$ cat src/rtl/fwd_hazard_unit.sv
`default_nettype none
// ============================================================================
// Module   : fwd_hazard_unit
// Brief    : EX-stage bypass selects, load-use bubble and MULT/DIV HI/LO
//            interlock for a 5-stage MIPS pipeline. Optional macro
//            HAZ_PERF_CNT_EN adds a saturating stall-cycle counter (stall_cnt).
// Revision : 1.0
// ============================================================================
module fwd_hazard_unit #(
    parameter int AW      = 5,
    parameter int NSRC    = 2,
    parameter int MDU_LAT = 4
) (
    input  logic                 clk,
    input  logic                 rst_n,
    input  logic [NSRC*AW-1:0]   ex_src_addr,
    input  logic [NSRC*AW-1:0]   id_src_addr,
    input  logic [NSRC-1:0]      id_src_valid,
    input  logic                 exmem_wr_en,
    input  logic [AW-1:0]        exmem_wr_addr,
    input  logic                 memwb_wr_en,
    input  logic [AW-1:0]        memwb_wr_addr,
    input  logic                 idex_mem_read,
    input  logic [AW-1:0]        idex_wr_addr,
    input  logic                 mdu_start,
    input  logic                 id_uses_hilo,
    output logic [2*NSRC-1:0]    fwd_sel,
    output logic                 stall_pc,
    output logic                 stall_ifid,
    output logic                 flush_idex,
    output logic                 mdu_busy,
    output logic                 mdu_err
`ifdef HAZ_PERF_CNT_EN
    ,
    output logic [31:0]          stall_cnt
`endif
);

    localparam int            CW     = $clog2(MDU_LAT + 1);
    localparam logic [CW-1:0] C_LOAD = CW'(MDU_LAT - 1);

    typedef enum logic [0:0] {
        S_RUN  = 1'b0,
        S_BUSY = 1'b1
    } state_t;

    state_t          r_state;
    logic [CW-1:0]   r_cnt;
    logic            r_err;
    logic [NSRC-1:0] w_lu_hit;
    logic            w_exmem_ok;
    logic            w_memwb_ok;
    logic            w_lu;
    logic            w_hl;
    logic            w_stall;

    assign w_exmem_ok = exmem_wr_en && (exmem_wr_addr != '0);
    assign w_memwb_ok = memwb_wr_en && (memwb_wr_addr != '0);

    for (genvar g = 0; g < NSRC; g++) begin : g_src
        logic [AW-1:0] w_ex_src;
        logic [AW-1:0] w_id_src;
        assign w_ex_src = ex_src_addr[g*AW +: AW];
        assign w_id_src = id_src_addr[g*AW +: AW];
        // EX/MEM holds the younger result, so it takes priority over MEM/WB.
        assign fwd_sel[2*g +: 2] =
            (w_exmem_ok && (exmem_wr_addr == w_ex_src)) ? 2'b10 :
            (w_memwb_ok && (memwb_wr_addr == w_ex_src)) ? 2'b01 : 2'b00;
        assign w_lu_hit[g] = id_src_valid[g] && (w_id_src == idex_wr_addr);
    end

    assign w_lu     = idex_mem_read && (idex_wr_addr != '0) && (|w_lu_hit);
    assign mdu_busy = (r_state == S_BUSY);
    assign mdu_err  = r_err;
    assign w_hl     = id_uses_hilo && (mdu_busy || mdu_start);

    // Gated by rst_n so the interlock releases the instant reset asserts.
    assign w_stall    = rst_n && (w_lu || w_hl);
    assign stall_pc   = w_stall;
    assign stall_ifid = w_stall;
    assign flush_idex = w_stall;

    always_ff @(posedge clk or negedge rst_n) begin
        if (!rst_n) begin
            r_state <= S_RUN;
            r_cnt   <= '0;
            r_err   <= 1'b0;
        end else begin
            case (r_state)
                S_RUN: begin
                    if (mdu_start) begin
                        r_state <= S_BUSY;
                        r_cnt   <= C_LOAD;
                    end
                end
                S_BUSY: begin
                    if (mdu_start) begin
                        r_err <= 1'b1;
                    end
                    if (r_cnt == '0) begin
                        r_state <= S_RUN;
                    end else begin
                        r_cnt <= r_cnt - CW'(1);
                    end
                end
                default: r_state <= S_RUN;
            endcase
        end
    end

`ifdef HAZ_PERF_CNT_EN
    logic [31:0] r_stall_cnt;

    always_ff @(posedge clk or negedge rst_n) begin
        if (!rst_n) begin
            r_stall_cnt <= '0;
        end else if (w_stall && (r_stall_cnt != 32'hFFFF_FFFF)) begin
            r_stall_cnt <= r_stall_cnt + 32'd1;
        end
    end

    assign stall_cnt = r_stall_cnt;
`endif

endmodule
`default_nettype wire

$ cat config.mk
export PLATFORM = asap7
export DESIGN_NAME = fwd_hazard_unit
export DESIGN_NICKNAME = d
export VERILOG_FILES = /design/src/rtl/fwd_hazard_unit.sv
export SDC_FILE = /design/constraint.sdc
export NUM_CORES = 1
export LEC_CHECK = 0
export ABC_AREA = 0
export BUFFER_PORTS_ARGS = -buffer_cell BUFx4_ASAP7_75t_R
export CORE_UTILIZATION = 43
export CORNER = TC
export DETAILED_ROUTE_END_ITERATION = 10
export PLACE_DENSITY = 0.8
export SLEW_MARGIN = 20
export SYNTH_ARGS = -nofsm -noshare
export SYNTH_HDL_FRONTEND = slang
export SYNTH_SLANG_ARGS = --single-unit
$ cat constraint.sdc
# times in ps, capacitances in fF
create_clock -name clk -period 211 [get_ports clk]
set_clock_uncertainty 5 [all_clocks]
set_input_delay 10.55 -clock clk [delete_from_list [all_inputs] [get_ports clk]]
set_output_delay 10.55 -clock clk [all_outputs]
set_load 2 [all_outputs]
==> results of run 1 <==
==> power by group through the flow <==
stage	sequential [µW]	combinational, µW	clock, µW
after global placement	48.6	105	0
after floorplan	49.7	60.4	0
after global routing	49.0	117	32.0
after detailed placement	48.9	106	0
after CTS	48.5	112	30.7
final	48.4	112	30.4
==> critical path, stage by stage, from the launching register on <==
cell,delay (ps)
DFFASRHQNx1,71
INVx5,11
OA211x2,32
AO21x2,32
BUFx4f,22
==> area by class of cell <==
type | count | area, µm² | share of cell area
clock buffers | 4 | 0.292 | 0.0168
inverters | 6 | 0.321 | 0.0185
flip-flops and latches | 5 | 1.90 | 0.109
repair buffers | 58 | 5.82 | 0.335
multi-input cells | 58 | 7.83 | 0.451
tie cells | 5 | 0.219 | 0.0126
well taps | 34 | 0.991 | 0.0571
==> sequential cells by signal, summed over array words and instances (netlist names) <==
name,count
r_cnt,3
mdu_busy,1
mdu_err,1
==> metrics by stage <==
step	hold WS (ps)	worst slack [ps]	utilization	TNS [ps]
3_3_place_gp	5.93	19.0	0.754	0
5_1_grt	12.2	-14.6	0.787	-43.5
6_report	11.9	-9.89	0.787	-29.5
3_5_place_dp	5.92	17.1	0.754	0
4_1_cts	11.7	-8.02	0.787	-23.9
2_1_floorplan	-15.6	11.6	-	0
==> how the worst min path moves through the flow <==
stage	endpoint	slack, ps
after floorplan	mdu_busy	-16
after global placement	mdu_err	6
after detailed placement	mdu_err	6
after CTS	r_cnt[2]	12
after global routing	r_cnt[2]	12
final	r_cnt[2]	12
==> timing repair <==
| item | CTS | global route |
|---|---|---|
| setup endpoints to repair | 3 | 3 |
| hold endpoints to repair | 6 | 0 |
| setup buffers | 1 | 0 |
| hold buffers | 4 | 0 |
| resized for setup | 4 | 0 |
==> cell usage in the layout (no fill, tap or decap), types with 2 or more instances in the layout <==
cell type    instances
DFFASRHQNx1          5
BUFx4f               3
NAND2x1              2
AND5x1               2
AND3x1               2
XNOR2x2             30
BUFx3                2
OA21x2               2
INVx1                5
AO21x1               2
AND4x2               2
BUFx2                8
AND4x1               4
OR4x1                2
BUFx4               49
TIEHIx1              5
==> cells by family after synthesis <==
kind of cell | share of synthesized area
XOR/XNOR | 0.471
AND/OR/NAND/NOR | 0.168
AO/OA/AOI/OAI | 0.126
buffers and inverters | 0.0456
flip-flops | 0.185
other | 0.00428
==> cell usage after synthesis (all sizes together) <==
master and number:
TIEHI 1, OA211 1, AOI211 1, NOR2 1, AND5 2, AO32 1, BUF 2, INV 6
NAND2 2, AND3 2, AOI21 1, OR5 1, OA21 2, DFFASRHQN 5, AND4 6, AO21 3
XNOR2 30, AO221 1, OR4 2, AND2 1, AOI22 1
==> metal layers <==
metal / wire [µm] / vias up / share of wire
M1: - / 374 / -
M3: 121 / 66 / 0.44
M5: 8 / 0 / 0.029
M6: 0 / 0 / 0
M7: 0 / - / 0
M4: 38 / 11 / 0.14
M2: 104 / 462 / 0.38
==> summary.txt, run 1 <==
Detailed routing
  • Wirelength per Cell: approximately 1.6 µm
  • Remaining antenna violation count: 0
  • DR vias/cell: 5.37
  • Post-route DRC: 0
  • DRT Pass-1 Iters: 2
  • Detailed Route Iter0 Violations: 5
  • WL final: between 200 and 300 µm
  • Via count: ~910

Power and ir drop
  • VDD IR max: 0.00769 V
  • Pleak: 0.0148 µW
  • Psw: 63.1 µW
  • Seq pwr share: 0.254
  • Cell internal pwr: 128 µW
  • Clk pwr share: 0.159
  • PwrDens: ~11000 nW/µm²
  • Comb power frac: 0.587
  • Post-route total power: ~190 µW
  • Sw Share: 0.331

Die
  • Die H: 6.88 µm
  • IO Count: 53
  • Core Region: 22.1 µm²
  • Die width: 6.88 µm
  • Rows: 17
  • Initial Utilization: 0.463
  • Die area: between 40 and 50 µm²

Setup path
  • WP data required: 195 ps
  • R2r startpoint: mdu_busy
  • Setup CP Type: reg -> out
  • Worst setup startpoint: mdu_busy
  • Worst Path Max Fanout: 3
  • CP startpoint kind: flop
  • Arrival @ worst endpoint: 205 ps
  • Worst r2r dst: r_cnt[0]
  • Critical Path Sink: flush_idex
  • R2r setup slk: between 10 and 15 ps
  • Reg2Reg Depth: 5
  • CP Capture Type: output port

Global routing
  • GRT Overall Usage: 0.0760
  • GR Util M3: 0.141
  • M4 Use GR: 0.0549
  • Grt total ovfl: 0
  • Vias in the first global route: 980
  • Grt M2 use: 0.157
  • Gr busiest metal: M2
  • First-pass GRT wire length: roughly 460 µm
  • Pin count of the biggest net entering global routing: 8

Synth
  • Synth unique cells: 23
  • Post-synth top area cell: XNOR2x2
  • Post-Syn Area: 10.2 µm²
  • Mean Syn Cell Area: 0.142 µm²
  • Area contributors post-synth: XNOR2x2 47%, DFFASRHQNx1 19%, AND4x1 4.0%
  • Seq/Total Area, Yosys: 0.185
  • Seq cells post-synth: 5
  • Yosys top cell area share: 0.471
  • Synthesized instance count: 72
  • Synth warnings: 1

Clock network
  • CTS HTree Levels: 1
  • Worst-Skew Late Latency: 36 ps
  • Total CTS buffers: 3
  • Longest Clk Path Bufs: 2
  • Clock transition at the registers of the reported paths: 12 ps
  • CTS tree: built
  • Sink Count: 5
  • Root Buffer: BUFx2

Place
  • Dpl cells: 161
  • Buffers added on ports: 52
  • Placer Congestion: slightly above 0.5
  • Placed Area: 16.6 µm²
  • Detail Placement HPWL: between 200 and 250 µm

Cells and area
  • Area Overhead vs Synth: 69.9%
  • Layout Cells excl Fill: 170
  • Finished Cell Area: 17.4 µm²
  • Proportion of layout cells with a drive suffix above 1: 0.735
  • Layout net count: 181
  • Fill cells: about 120
  • Ant. Diodes: 0

STA
  • Final Hold Fails: 0
  • Fmax: 4.53 GHz
  • Setup violation total in the final timing report: 3
  • Least-Margin Pin Slew: roughly 47 ps
  • Fin crit share: 1.05
  • Slew HR: 0.852
  • Worst setup margin: -9.89 ps
  • Final Max Tran Viols: 0
  • Fin crit period: 221 ps
  • RSZ-0062 raised after global routing: true

Outcome
  • Failing checks: negative setup slack
  • Status: finished, violations left

Worst hold path
  • Hold Startpoint: mdu_start
  • Hold depth: 3
  • Worst min-delay path class: in -> reg

Flow run
  • Max-Cap Viols: 0
No activity file was read; power rests on OpenSTA's default activity.
==> run 2, diff against run 1 <==
==> constraint.sdc (replaced) <==
# times in ps, capacitances in fF
create_clock -name clk -period 245 [get_ports clk]
set_clock_uncertainty 5 [all_clocks]
set_input_delay 12.25 -clock clk [delete_from_list [all_inputs] [get_ports clk]]
set_output_delay 12.25 -clock clk [all_outputs]
set_load 2 [all_outputs]
==> run 2 against run 1 <==
Against the previous run: the run now ends clean; worst setup slack better by 26 ps; largest cell class unchanged; global-route usage is 0.72 points lower; flip-flop and latch count stayed put; non-clock buffer count is 2 lower; register-to-register slack better by 52 ps; highest routed layer unchanged; cell count is 1.2% lower; critical path depth stayed put; via count is 1.2% higher; core utilization is 0.99 points lower; routed wire length is 6.2% lower.
==> summary.txt, run 2 (synthesis results as in run 1) <==
Outcome
  • Status: completed

Place
  • Placer Congestion: 0.507
  • Detail Placement HPWL: between 200 and 250 µm
  • Buffers added on ports: between 50 and 60
  • Dpl cells: 160

Setup path
  • Worst r2r dst: r_cnt[0]
  • Setup CP Type: reg -> out
  • CP startpoint kind: flop
  • R2r startpoint: mdu_busy
  • Arrival @ worst endpoint: 211 ps
  • Worst Path Max Fanout: 6
  • CP Capture Type: output port
  • Reg2Reg Depth: 4
  • WP data required: 228 ps
  • R2r setup slk: 63 ps

Worst hold path
  • Worst min-delay path class: in -> async

Global routing
  • Pin count of the biggest net entering global routing: 7
  • GRT Overall Usage: 0.0688
  • Grt total ovfl: 0
  • First-pass GRT wire length: about 420 µm
  • Vias in the first global route: around 960

Cells and area
  • Ant. Diodes: 0
  • Biggest register: r_cnt
  • Layout Cells excl Fill: roughly 170
  • Commonest non-fill, non-tap cell in the layout: BUFx4
  • Max FFs per register: 3
  • Layout net count: about 180
  • Area Overhead vs Synth: 67.8%
  • Final Util: 0.777
  • Most frequent cells in the layout: 52 x BUFx4, 30 x XNOR2x2, 7 x BUFx2
  • Proportion of layout cells with a drive suffix above 1: 0.724

Clock network
  • Clock transition at the registers of the reported paths: about 12 ps
  • Longest Clk Path Bufs: 2
  • PostCTS Resize Cnt: 0
  • Worst-Skew Late Latency: 36 ps
  • CTS HTree Levels: 1
  • Total CTS buffers: 3
  • Root Buffer: BUFx2
  • Sink Count: 5
  • CTS tree: built

STA
  • Final Max Tran Viols: 0
  • Fin crit period: 229 ps
  • Setup violation total in the final timing report: 0
  • Final setup TNS: 0 ps
  • Fin crit share: 0.933
  • Slew HR: 0.849
  • Final Hold Fails: 0
  • Least-Margin Pin Slew: around 48 ps
  • Fmax: roughly 4.4 GHz
  • RSZ-0062 raised after global routing: false

Detailed routing
  • Remaining antenna violation count: 0
  • Post-route DRC: 0
  • M2 Routed Length: approximately 100 µm
  • M3 WL: 110 µm
  • Wirelength per Cell: 1.52 µm
  • Via count: 924
  • DR vias/cell: 5.50
  • WL final: between 200 and 300 µm
  • DRT Pass-1 Iters: 2
  • M4 routed WL: between 30 and 40 µm
  • Detailed Route Iter0 Violations: 17

Die
  • IO Count: 53
  • Initial Utilization: 0.463
  • Die area: ~47 µm²
  • Rows: 17
  • Die H: around 7 µm
  • Core Region: 22.1 µm²
  • Die width: 6.88 µm

Power and ir drop
  • VDD IR max: ~0.0064 V
  • Post-route total power: between 150 and 200 µW
  • PwrDens: 9320 nW/µm²
  • Pleak: around 0.015 µW

Flow run
  • Max-Cap Viols: 0
-- run 2: final cells by class --
type | count | area, µm²
Tap cell | 34 | 0.991
Sequential cell | 5 | 1.90
Timing Repair Buffer | 56 | 5.61
Multi-Input combinational cell | 58 | 7.81
Tie cell | 5 | 0.219
Fill cell | 108 | 4.91
Clock buffer | 4 | 0.292
Inverter | 6 | 0.321
-- run 2: power by group --
part	switching (µW)	total, µW	leakage (µW)	internal (µW)
Sequential	9.35	42.1	0.000886	32.7
Combinational	34.1	91.7	0.0134	57.6
Clock	9.71	26.0	0.000273	16.3
Total	53.1	160	0.0145	107
-- run 2: routing by layer --
layer,track usage,vias up,part of all wire
M7,0,-,0
M6,0,0,0
M5,0.0201,0,0.035
M4,0.0497,11,0.14
M3,0.125,76,0.43
M2,0.143,467,0.38
M1,-,370,-
-- run 2: critical path: stages, from the launching register on --
cell	delay (ps)
DFFASRHQNx1	71
INVx5	15
OA211x2	33
AO21x1	27
BUFx4	29
-- run 2: stage by stage --
step                worst slack (ps)  area (µm²)  hold WS (ps)
floorplan                       43.9        10.4         -13.9
global route                    12.2        17.1          3.87
CTS                             5.47        17.1          3.16
detailed placement              45.0        16.5          7.60
global placement                47.0        16.5          7.54
finish                          16.3        17.1          3.35
-- run 2: worst max path at each step --
stage                      end  slack (ps)  cells past startpoint  startpoint
global placement    flush_idex          47                      4    mdu_busy
global route        flush_idex          12                      4    mdu_busy
finish              stall_ifid          16                      4    mdu_busy
CTS                 flush_idex           5                      4    mdu_busy
detailed placement  flush_idex          45                      4    mdu_busy
floorplan           stall_ifid          44                      4    mdu_busy
-- run 2: repair_timing --
action,in CTS,in global routing
endpoints found under the hold margin,6,0
setup buffers,0,1
endpoints found under the setup margin,0,3
hold buffers,3,0
